<file path="src/rtl/usb_consts_pkg.sv">
// usb_consts_pkg: USB packet identifier and PID-type encodings shared by the protocol engines
package usb_consts_pkg;

    typedef enum logic [1:0] {
        UsbPidTypeSpecial   = 2'b00,
        UsbPidTypeToken     = 2'b01,
        UsbPidTypeHandshake = 2'b10,
        UsbPidTypeData      = 2'b11
    } usb_pid_type_e;

    typedef enum logic [3:0] {
        UsbPidOut   = 4'b0001,
        UsbPidIn    = 4'b1001,
        UsbPidSof   = 4'b0101,
        UsbPidSetup = 4'b1101,
        UsbPidData0 = 4'b0011,
        UsbPidData1 = 4'b1011,
        UsbPidAck   = 4'b0010,
        UsbPidNak   = 4'b1010,
        UsbPidStall = 4'b1110
    } usb_pid_e;

endpackage

</file>
<file path="src/rtl/usb_fs_nb_out_pe.sv">
// usb_fs_nb_out_pe: device-side full-speed OUT/SETUP protocol engine streaming payload to the endpoint buffers
module usb_fs_nb_out_pe
    import usb_consts_pkg::*;
#(
    parameter int unsigned NumOutEps         = 12,
    parameter int unsigned MaxOutPktSizeByte = 64,
    parameter int unsigned DataStartTimeout  = 73,
    localparam int unsigned OutEpW   = $clog2(NumOutEps),
    localparam int unsigned PktW     = $clog2(MaxOutPktSizeByte),
    localparam int unsigned TimeoutW = $clog2(DataStartTimeout)
) (
    input  logic                 clk_48mhz_i,
    input  logic                 rst_ni,
    input  logic                 link_reset_i,
    input  logic                 link_active_i,
    input  logic [6:0]           dev_addr_i,
    input  logic                 rx_pkt_start_i,
    input  logic                 rx_pkt_end_i,
    input  logic                 rx_pkt_valid_i,
    input  logic [3:0]           rx_pid_i,
    input  logic [6:0]           rx_addr_i,
    input  logic [3:0]           rx_endp_i,
    input  logic                 rx_data_put_i,
    input  logic [7:0]           rx_data_i,
    output logic                 tx_pkt_start_o,
    output logic [3:0]           tx_pid_o,
    input  logic                 tx_pkt_end_i,
    output logic [3:0]           out_ep_current_o,
    output logic                 out_ep_newpkt_o,
    output logic                 out_ep_setup_o,
    output logic                 out_ep_data_put_o,
    output logic [PktW-1:0]      out_ep_put_addr_o,
    output logic [7:0]           out_ep_data_o,
    output logic                 out_ep_acked_o,
    output logic                 out_ep_rollback_o,
    input  logic [NumOutEps-1:0] out_ep_enabled_i,
    input  logic [NumOutEps-1:0] out_ep_control_i,
    input  logic [NumOutEps-1:0] out_ep_full_i,
    input  logic [NumOutEps-1:0] out_ep_stall_i,
    input  logic [NumOutEps-1:0] out_ep_iso_i,
    output logic [NumOutEps-1:0] out_data_toggle_o,
    input  logic                 out_datatog_we_i,
    input  logic [NumOutEps-1:0] out_datatog_status_i,
    input  logic [NumOutEps-1:0] out_datatog_mask_i,
    output logic                 event_nak_out_o,
    output logic                 event_drop_out_o
);

    typedef enum logic [1:0] {
        StIdle,
        StRcvdOut,
        StRcvdDataStart,
        StRcvdDataEnd
    } state_e;

    state_e state_q, state_d;

    logic [TimeoutW-1:0]  timeout_q;
    logic [PktW:0]        byte_cnt_q;
    logic                 too_long_q;
    logic                 pkt_valid_q;
    logic [3:0]           pid_q;
    logic [NumOutEps-1:0] tog_hw, tog_d;
    logic [3:0]           cur_d;
    logic                 setup_d, newpkt_d;
    logic                 tx_start, ack_d, rb_d, nak_d, drop_d;
    logic [3:0]           tx_pid;
    logic                 unused_tx_pkt_end;

    // The handshake is fire-and-forget, so its completion strobe carries no information here.
    assign unused_tx_pkt_end = tx_pkt_end_i;

    logic [OutEpW-1:0] ep_idx, cur_idx;
    logic              ep_active, token_ok, out_tok, setup_tok, data_pid_ok;

    assign ep_idx      = rx_endp_i[OutEpW-1:0];
    assign cur_idx     = out_ep_current_o[OutEpW-1:0];
    assign ep_active   = (32'(rx_endp_i) < NumOutEps) && out_ep_enabled_i[ep_idx];
    assign token_ok    = rx_pkt_end_i && rx_pkt_valid_i && (rx_pid_i[1:0] == UsbPidTypeToken) &&
                         (rx_addr_i == dev_addr_i) && ep_active;
    assign out_tok     = token_ok && (rx_pid_i == UsbPidOut);
    assign setup_tok   = token_ok && (rx_pid_i == UsbPidSetup) && out_ep_control_i[ep_idx];
    assign data_pid_ok = (pid_q == UsbPidData0) || (pid_q == UsbPidData1);

    assign tx_pkt_start_o = tx_start;
    assign tx_pid_o       = tx_pid;

    // Next state, handshake choice and hardware toggle update for the current transaction.
    always_comb begin
        state_d  = state_q;
        cur_d    = out_ep_current_o;
        setup_d  = out_ep_setup_o;
        newpkt_d = 1'b0;
        tx_start = 1'b0;
        tx_pid   = 4'b0000;
        ack_d    = 1'b0;
        rb_d     = 1'b0;
        nak_d    = 1'b0;
        drop_d   = 1'b0;
        tog_hw   = out_data_toggle_o;
        case (state_q)
            StIdle: begin
                if (out_tok || setup_tok) begin
                    state_d  = StRcvdOut;
                    cur_d    = rx_endp_i;
                    setup_d  = setup_tok;
                    newpkt_d = 1'b1;
                    if (setup_tok) tog_hw[ep_idx] = 1'b0;
                end
            end
            StRcvdOut: begin
                if (rx_pkt_start_i) begin
                    state_d = StRcvdDataStart;
                end else if (timeout_q == '0) begin
                    state_d = StIdle;
                    rb_d    = 1'b1;
                    drop_d  = 1'b1;
                end
            end
            StRcvdDataStart: begin
                if (rx_pkt_end_i) state_d = StRcvdDataEnd;
            end
            StRcvdDataEnd: begin
                state_d = StIdle;
                if (!pkt_valid_q || !data_pid_ok || too_long_q) begin
                    rb_d   = 1'b1;
                    drop_d = 1'b1;
                end else if (out_ep_iso_i[cur_idx]) begin
                    ack_d  = !out_ep_full_i[cur_idx];
                    rb_d   = out_ep_full_i[cur_idx];
                    drop_d = out_ep_full_i[cur_idx];
                end else if (out_ep_setup_o) begin
                    if (!out_ep_full_i[cur_idx]) begin
                        tx_start        = 1'b1;
                        tx_pid          = UsbPidAck;
                        ack_d           = 1'b1;
                        tog_hw[cur_idx] = 1'b1;
                    end else begin
                        rb_d   = 1'b1;
                        drop_d = 1'b1;
                    end
                end else if (out_ep_stall_i[cur_idx]) begin
                    tx_start = 1'b1;
                    tx_pid   = UsbPidStall;
                    rb_d     = 1'b1;
                end else if (out_ep_full_i[cur_idx]) begin
                    tx_start = 1'b1;
                    tx_pid   = UsbPidNak;
                    rb_d     = 1'b1;
                    nak_d    = 1'b1;
                end else if (pid_q[3] != out_data_toggle_o[cur_idx]) begin
                    tx_start = 1'b1;
                    tx_pid   = UsbPidAck;
                    rb_d     = 1'b1;
                end else begin
                    tx_start        = 1'b1;
                    tx_pid          = UsbPidAck;
                    ack_d           = 1'b1;
                    tog_hw[cur_idx] = !out_data_toggle_o[cur_idx];
                end
            end
            default: state_d = StIdle;
        endcase
        if (link_reset_i || !link_active_i) begin
            state_d  = StIdle;
            newpkt_d = 1'b0;
            tx_start = 1'b0;
            tx_pid   = 4'b0000;
            ack_d    = 1'b0;
            nak_d    = 1'b0;
            drop_d   = 1'b0;
            rb_d     = (state_q != StIdle);
            if (link_reset_i) tog_hw = '0;
        end
        tog_d = out_datatog_we_i ? ((tog_hw & ~out_datatog_mask_i) | (out_datatog_status_i & out_datatog_mask_i))
                                 : tog_hw;
    end

    // State, transaction context, toggles and single-cycle event pulses.
    always_ff @(posedge clk_48mhz_i or negedge rst_ni) begin
        if (!rst_ni) begin
            state_q           <= StIdle;
            out_ep_current_o  <= '0;
            out_ep_setup_o    <= 1'b0;
            out_ep_newpkt_o   <= 1'b0;
            out_data_toggle_o <= '0;
            out_ep_acked_o    <= 1'b0;
            out_ep_rollback_o <= 1'b0;
            event_nak_out_o   <= 1'b0;
            event_drop_out_o  <= 1'b0;
        end else begin
            state_q           <= state_d;
            out_ep_current_o  <= cur_d;
            out_ep_setup_o    <= setup_d;
            out_ep_newpkt_o   <= newpkt_d;
            out_data_toggle_o <= tog_d;
            out_ep_acked_o    <= ack_d;
            out_ep_rollback_o <= rb_d;
            event_nak_out_o   <= nak_d;
            event_drop_out_o  <= drop_d;
        end
    end

    // Data-start timeout, payload byte forwarding and received-packet status capture.
    always_ff @(posedge clk_48mhz_i or negedge rst_ni) begin
        if (!rst_ni) begin
            timeout_q         <= TimeoutW'(DataStartTimeout);
            byte_cnt_q        <= '0;
            too_long_q        <= 1'b0;
            pkt_valid_q       <= 1'b0;
            pid_q             <= 4'b0000;
            out_ep_data_put_o <= 1'b0;
            out_ep_put_addr_o <= '0;
            out_ep_data_o     <= '0;
        end else begin
            timeout_q         <= (state_q == StRcvdOut) ? timeout_q - TimeoutW'(1) : TimeoutW'(DataStartTimeout);
            out_ep_data_put_o <= 1'b0;
            if (state_q == StIdle) begin
                byte_cnt_q        <= '0;
                too_long_q        <= 1'b0;
                out_ep_put_addr_o <= '0;
            end
            if (state_q == StRcvdDataStart && rx_data_put_i) begin
                if (byte_cnt_q[PktW]) begin
                    too_long_q <= 1'b1;
                end else begin
                    out_ep_data_put_o <= 1'b1;
                    out_ep_put_addr_o <= byte_cnt_q[PktW-1:0];
                    out_ep_data_o     <= rx_data_i;
                    byte_cnt_q        <= byte_cnt_q + (PktW+1)'(1);
                end
            end
            if (state_q == StRcvdDataStart && rx_pkt_end_i) begin
                pkt_valid_q <= rx_pkt_valid_i;
                pid_q       <= rx_pid_i;
            end
        end
    end

endmodule

</file>
<file path="config.mk">
export PLATFORM = ihp-sg13g2
export DESIGN_NAME = usb_fs_nb_out_pe
export DESIGN_NICKNAME = d
export VERILOG_FILES = /design/src/rtl/usb_consts_pkg.sv /design/src/rtl/usb_fs_nb_out_pe.sv
export SDC_FILE = /design/constraint.sdc
export NUM_CORES = 1
export LEC_CHECK = 0
export BUFFER_PORTS_ARGS = -buffer_cell sg13g2_buf_2
export CORE_ASPECT_RATIO = 0.75
export CORE_UTILIZATION = 40
export CTS_CLUSTER_DIAMETER = 150
export CTS_CLUSTER_SIZE = 7
export DETAILED_ROUTE_END_ITERATION = 8
export PLACE_DENSITY = 0.66
export SYNTH_ARGS = -nofsm -noshare
export SYNTH_HDL_FRONTEND = slang
export SYNTH_SLANG_ARGS = --single-unit
</file>
<file path="constraint.sdc">
create_clock -name clk_48mhz_i -period 2.5 [get_ports clk_48mhz_i]
set_clock_uncertainty 0.2 [all_clocks]
set_input_delay 0.125 -clock clk_48mhz_i [delete_from_list [all_inputs] [get_ports clk_48mhz_i]]
set_output_delay 0.125 -clock clk_48mhz_i [all_outputs]
set_load 0.01 [all_outputs]
</file>
# Yosys cells after proc, flatten, opt, wreduce, memory -nomap -nowiden
# Cells that the tools add are included.
dict set report word_totals {
  regBits 59
}
dict set report op_classes {
  add_sub_neg 2
  order_cmp 5
  n_eq_ne 13
  mux 95
  n_bitwise 8
  reduce_logical 28
}
# operator n
set op_table {}
lappend op_table {{$mux 12} 12}
lappend op_table {{$mux 1} 50}
lappend op_table {{$and 12x12->12} 3}
lappend op_table {{$mux 4} 7}
lappend op_table {{$mux 7} 4}
lappend op_table {{$bmux 1 s4} 6}
lappend op_table {{$not 12->12} 2}
lappend op_table {{$or 12x12->12} 2}
lappend op_table {{$pmux 12 s2} 1}
lappend op_table {{$mux 6} 3}
lappend op_table {{$bwmux 12} 1}
lappend op_table {{$logic_and 1x1->1} 12}
lappend op_table {{$mux 2} 6}
lappend op_table {{$lt 4x5->1 const B} 2}
lappend op_table {{$demux 1 s4} 2}
lappend op_table {{$eq 4x4->1 const B} 2}
lappend op_table {{$ge 4x1->1 const B} 2}
lappend op_table {{$pmux 2 s4} 1}
lappend op_table {{$add 7x1->7 const B} 1}
lappend op_table {{$eq 7x7->1} 1}
lappend op_table {{$logic_not 7->1} 1}
lappend op_table {{$sub 7x1->7 const B} 1}
lappend op_table {{$ne 3x3->1 const B} 2}
lappend op_table {{$logic_not 1->1} 5}
lappend op_table {{other kinds (14)} 22}

# Longest topological paths before layout
# Gate-level depths: netlist of run 1.
dict set report depth {
  ltp_word 17
  depth_mapped 10
  depth_no_buf 7
}

# Least setup slack after synthesis of run 1
# Ideal clock, no wire load.
dict set report synth_path {
  path_kind {register -> register}
  from {register out_ep_current_o[0]}
  to {register out_data_toggle_o[10]}
  t_arrival_ns 1.271
  path_slack_ns 0.901
  path_stages_with_launch 9
  n_path_buf 2
  period_less_slack_ns 1.599
  path_cell_list {dfrbpq_1 > buf_8 > buf_4 > mux4_1 > or4_1 > nor2_1 > nand4_1 > o21ai_1 > a22oi_1}
}
dict set report synth_via {
  elab_chain_cells 17
  word_cells_on_any_way 30
}
# element line_no
set synth_lines {}
lappend synth_lines {{from (decl)} usb_fs_nb_out_pe.sv:28} ;# output logic [3:0] out_ep_current_o,
lappend synth_lines {{from (signal assigned)} usb_fs_nb_out_pe.sv:193} ;# out_ep_current_o <= cur_d;
lappend synth_lines {{$lt 4x5->1 (implied by the code) or $ge 4x1->1 (tied branches)} {usb_fs_nb_out_pe.sv:137, usb_fs_nb_out_pe.sv:159}}
lappend synth_lines {{$logic_and 1x1->1 (implied by the code)} {usb_fs_nb_out_pe.sv:137, usb_fs_nb_out_pe.sv:159}}
lappend synth_lines {{$mux 1 (implied by the code)} {usb_fs_nb_out_pe.sv:137, usb_fs_nb_out_pe.sv:159}}
lappend synth_lines {{$demux 1 s4} {usb_fs_nb_out_pe.sv:137, usb_fs_nb_out_pe.sv:159}}
lappend synth_lines {{$bwmux 12} usb_fs_nb_out_pe.sv:159} ;# tog_hw[cur_idx] = !out_data_toggle_o[cur_idx];
lappend synth_lines {{$mux 12} usb_fs_nb_out_pe.sv:151} ;# end else if (pid_q[3] != out_data_toggle_o[cur_idx]) begin
lappend synth_lines {{$mux 12} usb_fs_nb_out_pe.sv:146} ;# end else if (out_ep_full_i[cur_idx]) begin
lappend synth_lines {{$mux 12} usb_fs_nb_out_pe.sv:142} ;# end else if (out_ep_stall_i[cur_idx]) begin
lappend synth_lines {{[2 not listed]} n/a}
lappend synth_lines {{$mux 12 (*)} usb_fs_nb_out_pe.sv:125} ;# if (!pkt_valid_q || !data_pid_ok || too_long_q) begin
lappend synth_lines {{$pmux 12 s2 (*)} usb_fs_nb_out_pe.sv:101} ;# case (state_q)
lappend synth_lines {{$mux 12} usb_fs_nb_out_pe.sv:173} ;# if (link_reset_i) tog_hw = '0;
lappend synth_lines {{$mux 12 (*)} usb_fs_nb_out_pe.sv:164} ;# if (link_reset_i || !link_active_i) begin
lappend synth_lines {{$and 12x12->12} usb_fs_nb_out_pe.sv:175} ;# tog_d = out_datatog_we_i ? ((tog_hw & ~out_datatog_mask_i) | (out_datatog_status_i & out_datatog_mask_i))
lappend synth_lines {{$or 12x12->12} usb_fs_nb_out_pe.sv:175}
lappend synth_lines {{$mux 12 (*)} usb_fs_nb_out_pe.sv:175}
lappend synth_lines {{net tog_d[10]} usb_fs_nb_out_pe.sv:63} ;# logic [NumOutEps-1:0] tog_hw, tog_d;
lappend synth_lines {{to (signal assigned)} usb_fs_nb_out_pe.sv:196} ;# out_data_toggle_o <= tog_d;
lappend synth_lines {{to (decl)} usb_fs_nb_out_pe.sv:41} ;# output logic [NumOutEps-1:0] out_data_toggle_o,
# The timed path passes the listed nets; every way through them passes the cells marked *. The select of a mux whose other input is x is not followed.
# A chain may end at the register's enable or synchronous reset.

# Worst setup path in the final report of run 1
dict set report layout_path {
  from {register out_ep_current_o[0]}
  to {register out_data_toggle_o[6]}
}
# The elaborated chain is that of the path after synthesis.

==> reports/metrics.yaml, run 1 <==
final_layout_size_suffix_gt1_share_pct: 27.7
final_cell_mix: "buf_2, dfrbpq_1, dlygate4sd3_1"
first_iter_violations: 376
worstSetupPathType: "flip-flop to flip-flop"
routedWlPerCell_um: 29.5
synth_largest_area_cell: "dfrbpq_1"
grt_pass1_vias: 4583
drtAntennaViolNets: 0
setup_viol: 0
cp_data_required_time_ns: 2.47
synth_nets: 571
startpoint: "out_ep_current_o[0]"
r2r-start: "out_ep_current_o[0]"
postLayoutCoreUtil_pct: 58.6
wl_um: 20300
viasPerCell: 6.22
grt_max_degree: 17
cts_made_buffers: 17
cts_tree: "built"
ys.warnings.count: 1
netlist_area_mm2: 0.00732
yosysUniqueCellTypes: 36
die-height_um: 152
setup_tns_ns: 0
track_usage_pct: 9.27
violations: "max-fanout violations"
cts_buffer_depth: 2
placementRows: 30
rsz0062_at_grt: "false"
initial_core_util_pct: 41.5
max_freq_ghz: 0.415
io-pin-count: 166
p_per_area_mw_per_mm2: 279
cap_violations: 0
dp_hpwl_um: 16000
diodes: 0
finish.net_count: 808
die_w_um: 191
clk_pin_slew_ns: 0.03
ys_top_cells_by_area: "dfrbpq_1, mux4_1, mux2_1"
synth.top_cell.area_share_pct: 39.5
endpoint_kind: "flip-flop"
hp-class: "input pin to flip-flop"
synthFlopType: "dfrbpq_1"
synthToLayoutAreaGrowth_pct: 41.2
worst_ep_arrival_time_ns: 2.37
tap_cells: 0
place_congestion: 0.594
syn_area_per_cell_um2: 16.4
status: "finished, violations left"
hold_viol: 0
cp_max_fo: 8
portBuffers: 163
finalCriticalPeriod_ns: 2.41
clock_sinks: 59
worstMarginPinSlew_ns: 0.408
post-route-period-util_pct: 96.3
yosysSeqAreaShare_pct: 39.5
p_leak_nw: 541
drc: 0
critPathLaunchType: "flip-flop"
vias: 4275
antenna_found_initial: 0
grt_pass1_wl_um: 31200
synthCells: 447
clk_latency_ns: 0.29
slew_headroom_pct: 83.7
ys_seq_elements: 59
grt.overflow.total: 0
die_area_mm2: 0.0291
h-tree-depth: 4
n_fill_cell: 910
cts_root_buf: "buf_8"
postCtsSetupBuffers: 0
first_pass_iters: 5
core_mm2: 0.0176
drv_fanout: 1
ir_worst_vdd_v: 0.00237
hp-start: "out_datatog_mask_i[4]"
layout_commonest_cell: "buf_2"
maxSlewViolCount: 0
-- final timing paths --
check                                       end  slack, ns  cells after the start
max                        out_data_toggle_o[6]       0.09                      9
min                        out_data_toggle_o[4]       0.01                      4
max reg2reg                out_data_toggle_o[6]       0.09                      9
min reg2reg                        timeout_q[0]       0.07                      1
max in group asynchronous      out_ep_data_o[4]       1.29                      4
min in group asynchronous   out_ep_current_o[1]       0.28                      2
-- worst max-delay path: stages, from the launching register on --
cell and delay [ns]:
dfrbpq_1 0.31, buf_2 0.22, mux4_1 0.22, a21o_1 0.13
inv_1 0.07, a221oi_1 0.29, buf_1 0.23, o21ai_1 0.11
a22oi_1 0.11, dlygate4sd3_1 0.40
-- sequential cells by signal, summed over array words and instances (netlist names) --
register,count
out_ep_newpkt_o,1
too_long_q,1
state_q,2
out_ep_put_addr_o,6
byte_cnt_q,7
out_ep_data_put_o,1
out_ep_rollback_o,1
event_nak_out_o,1
pkt_valid_q,1
out_ep_current_o,4
out_data_toggle_o,12
pid_q,4
out_ep_setup_o,1
out_ep_acked_o,1
out_ep_data_o,8
event_drop_out_o,1
timeout_q,7
-- final cells by class --
class	count	area (um2)	area share [%]
Multi-Input combinational cell	324	3850	37.3
Clock inverter	5	27.2	0.263
Inverter	30	163	1.58
Sequential cell	59	2890	28.0
Clock buffer	17	749	7.25
Timing Repair Buffer	251	2650	25.6
Tie cell	1	7.26	0.0702
-- kinds of logic (layout without fill, tap and decap cells) --
logic type / after synthesis / in the layout / share of synthesized area [%]
AOI/OAI and AO/OA: 82 / 82 / 11.6
muxes: 43 / 43 / 14.7
buffers and inverters: 63 / 303 / 7.81
xor gates and xnor gates: 14 / 14 / 2.78
other: 1 / 1 / 0.0991
and+or+nand+nor: 185 / 185 / 23.5
DFF: 59 / 59 / 39.5
-- cell usage after synthesis (5+ instances only) --
master / number
nand2b_1: 11
mux2_1: 28
nor2_1: 29
dfrbpq_1: 59
xnor2_1: 12
a22oi_1: 14
nor2b_1: 7
buf_2: 7
or2_1: 10
buf_1: 18
nand4_1: 20
nor3_1: 20
a221oi_1: 14
inv_1: 30
o21ai_1: 39
a21oi_1: 13
and2_1: 5
mux4_1: 15
nand2_1: 33
nand3_1: 23
-- per-stage QoR --
stage               hold slack, ns  power (W)  cells  worst slack, ns  area, um2
floorplan                   0.0220    0.00140    447            0.901       7320
global placement            0.0530    0.00151    607            0.504       8610
detailed placement          0.0656    0.00151    607            0.439       8610
CTS                        0.00397    0.00289    687           0.0729      10300
global route                0.0235    0.00296    687           0.0141      10300
finish                     0.00959    0.00288    687           0.0920      10300
-- what timing repair did --
item | in CTS | in global routing
hold buffers | 58 | 0
setup endpoints to repair | 0 | 11
gates resized for setup | 0 | 2
hold endpoints to repair | 41 | 0
-- routing by layer --
metal / share of wire [%] / vias up / routed length [um] / global-route usage, %
Metal2: 47 / 1966 / 9610 / 20.9
Metal5: 0.39 / - / 78 / 0.121
Metal1: - / 2158 / - / -
Metal3: 48 / 149 / 9710 / 16.0
Metal4: 4.2 / 2 / 846 / 0.484
-- report_power, final --
part / total, W / switching, W / internal [W]
Sequential: 0.00130 / 0.0000107 / 0.00129
Clock: 0.00132 / 0.000357 / 0.000961
Combinational: 0.000262 / 0.000107 / 0.000155
(Power assumes the default switching activity.)
==> inputs of run 2 (changes only) <==
- CAP_MARGIN: not set -> 5
- CORE_ASPECT_RATIO: 0.75 -> 1.4
- SLEW_MARGIN: not set -> 20
==> reports/metrics.yaml, run 2 (same netlist as run 1, synthesis figures left out) <==
status: "finished, violations left"
violations: "max-fanout violations"
wl_metal4_um: 1250  # +47%
grt_pass1_vias: 4494  # -1.9%
place_congestion: 0.624  # +5.1%
drc: 0  # unchanged
ir_worst_vdd_v: 0.00542  # +130%
routedWlPerCell_um: 29.5  # +0.17%
wl_um: 20400  # +0.90%
worst_ep_arrival_time_ns: 2.35  # -0.02 ns
rsz0062_at_grt: "false"
first_iter_violations: 294  # -22%
internal_power_w: 0.00241  # about the same
final_layout_size_suffix_gt1_share_pct: 27.3  # -0.34 points
n_fill_cell: 939  # +3.2%
critPathMaxStageDelay_ns: 0.46  # +0.06 ns
postLayoutCoreUtil_pct: 59.0  # +0.40 points
vias: 4363  # +2.1%
largest_reg_flops: 12  # unchanged
antenna_found_initial: 0  # unchanged
p_seq_share_pct: 45.2  # about the same
drv_fanout: 1  # unchanged
grt_max_degree: 17  # unchanged
die_w_um: 149  # -22%
setup_viol: 0  # unchanged
rrSetupSlack_ns: 0.12  # +0.03 ns
portBuffers: 163  # unchanged
max_freq_ghz: 0.421  # +1.3%
p_sw_w: 0.000474  # -0.20%
layout_commonest_cell: "buf_2"
placementRows: 41  # +37%
critPathLaunchType: "flip-flop"
drtAntennaViolNets: 0  # unchanged
h-tree-depth: 4  # unchanged
grt.overflow.total: 0  # unchanged
io-pin-count: 166  # unchanged
clk_latency_ns: 0.29  # about the same
worstPathCellList: "buf_2 -> mux4_1 -> or2_1 -> nor4_1 -> nor3_1 -> a22oi_1 -> dlygate4sd3_1"
top_regs: "out_data_toggle_o (12), out_ep_data_o (8)"
cts_made_buffers: 17  # unchanged
p_leak_nw: 532  # -1.8%
viasPerCell: 6.30  # +1.3%
grt_pass1_wl_um: 31200  # about the same
cts_buffer_depth: 2  # unchanged
maxSlewViolCount: 0  # unchanged
slew_headroom_pct: 77.0  # -6.7 points
die-height_um: 195  # +28%
initial_core_util_pct: 41.5  # about the same
cap_violations: 0  # unchanged
die_area_mm2: 0.0291  # +0.13%
clock_sinks: 59  # unchanged
p_per_area_mw_per_mm2: 277  # -0.62%
cp_max_fo: 7  # -1
regMostFlops: "out_data_toggle_o"
endpoint_kind: "flip-flop"
cp_slowest_cell: "nor4_1"
diodes: 0  # unchanged
p_sw_share_pct: 16.4  # -0.037 points
hp-class: "input pin to flip-flop"
first_pass_iters: 5  # unchanged
tap_cells: 0  # unchanged
clk_pin_slew_ns: 0.03  # about the same
synthToLayoutAreaGrowth_pct: 42.1
cp_data_required_time_ns: 2.47  # about the same
cts_root_buf: "buf_8"
track_usage_pct: 9.53  # +0.26 points
core_mm2: 0.0176  # about the same
worstMarginPinSlew_ns: 0.577  # +0.169 ns
finalCriticalPeriod_ns: 2.38  # -0.0316 ns
drt-metal2-wl_um: 10700  # +11%
final_cell_mix: "buf_2, dlygate4sd3_1, dfrbpq_1"
pwr-share-comb_pct: 9.0  # about the same
hold_viol: 0  # unchanged
setup_tns_ns: 0  # unchanged
wl_metal3_um: 8470  # -13%
clkPwrFrac_pct: 45.8  # about the same
finish.net_count: 813  # +0.62%
cts_tree: "built"
dp_hpwl_um: 16500  # +2.6%
worstSetupPathType: "flip-flop to flip-flop"
post-route-period-util_pct: 95.1  # -1.3 points
run 2: final cells by class:
type / count / area (um2) / area share [%]
multi-input combinational: 324 / 3860 / 37.1
sequential: 59 / 2890 / 27.8
timing repair buffer: 256 / 2710 / 26.0
clock buffer: 17 / 749 / 7.20
inverter: 30 / 163 / 1.57
clock inverter: 5 / 27.2 / 0.262
tie: 1 / 7.26 / 0.0697
run 2: timing repair:
item,4_1_cts,5_1_grt
resized for setup,0,1
hold buffers,61,0
setup buffers,0,0
endpoints found under the hold margin,36,0
endpoints found under the setup margin,0,4
run 2: worst max-delay path, delay by kind of cell, from the launching register on:
family / cells / cell delay, ns
buf+inv: 2 / 0.61
flops: 1 / 0.30
simple gates: 3 / 0.75
compound gates: 1 / 0.11
mux: 1 / 0.29
run 2: worst paths after layout:
path                                      from  cells past startpoint                   end
setup / recovery           out_ep_current_o[0]                      7  out_data_toggle_o[2]
hold / removal                   dev_addr_i[3]                      6       out_ep_newpkt_o
setup reg to reg           out_ep_current_o[0]                      7  out_data_toggle_o[2]
hold reg to reg                   timeout_q[0]                      1          timeout_q[0]
max in group asynchronous               rst_ni                      5      out_ep_data_o[6]
min in group asynchronous               rst_ni                      2         byte_cnt_q[3]
run 2: per-layer routing:
layer	global-route usage [%]	share of wire (%)	up-vias
Metal4	0.546	6.1	0
Metal2	24.6	52	2017
Metal5	0	0	-
Metal3	14.0	41	182
Metal1	-	-	2164
run 2: power by group through the flow:
stage | combinational (W) | clock, W | sequential (W)
after floorplan | 0.0000921 | 0 | 0.00131
after global placement | 0.000197 | 0 | 0.00131
after detailed placement | 0.000201 | 0 | 0.00131
after CTS | 0.000258 | 0.00134 | 0.00130
after global routing | 0.000281 | 0.00138 | 0.00130
final | 0.000261 | 0.00132 | 0.00130
run 2: per-stage QoR:
stage | setup slack (ns) | std cells | power (W) | instance area [um2] | hold slack (ns)
after floorplan | 0.901 | 447 | 0.00140 | 7320 | 0.0220
after global placement | 0.463 | 609 | 0.00151 | 8630 | 0.0546
after detailed placement | 0.433 | 609 | 0.00151 | 8630 | 0.0789
after CTS | 0.0617 | 692 | 0.00290 | 10400 | 0.0183
after global routing | 0.00704 | 692 | 0.00296 | 10400 | 0.0418
final | 0.124 | 692 | 0.00288 | 10400 | 0.0326
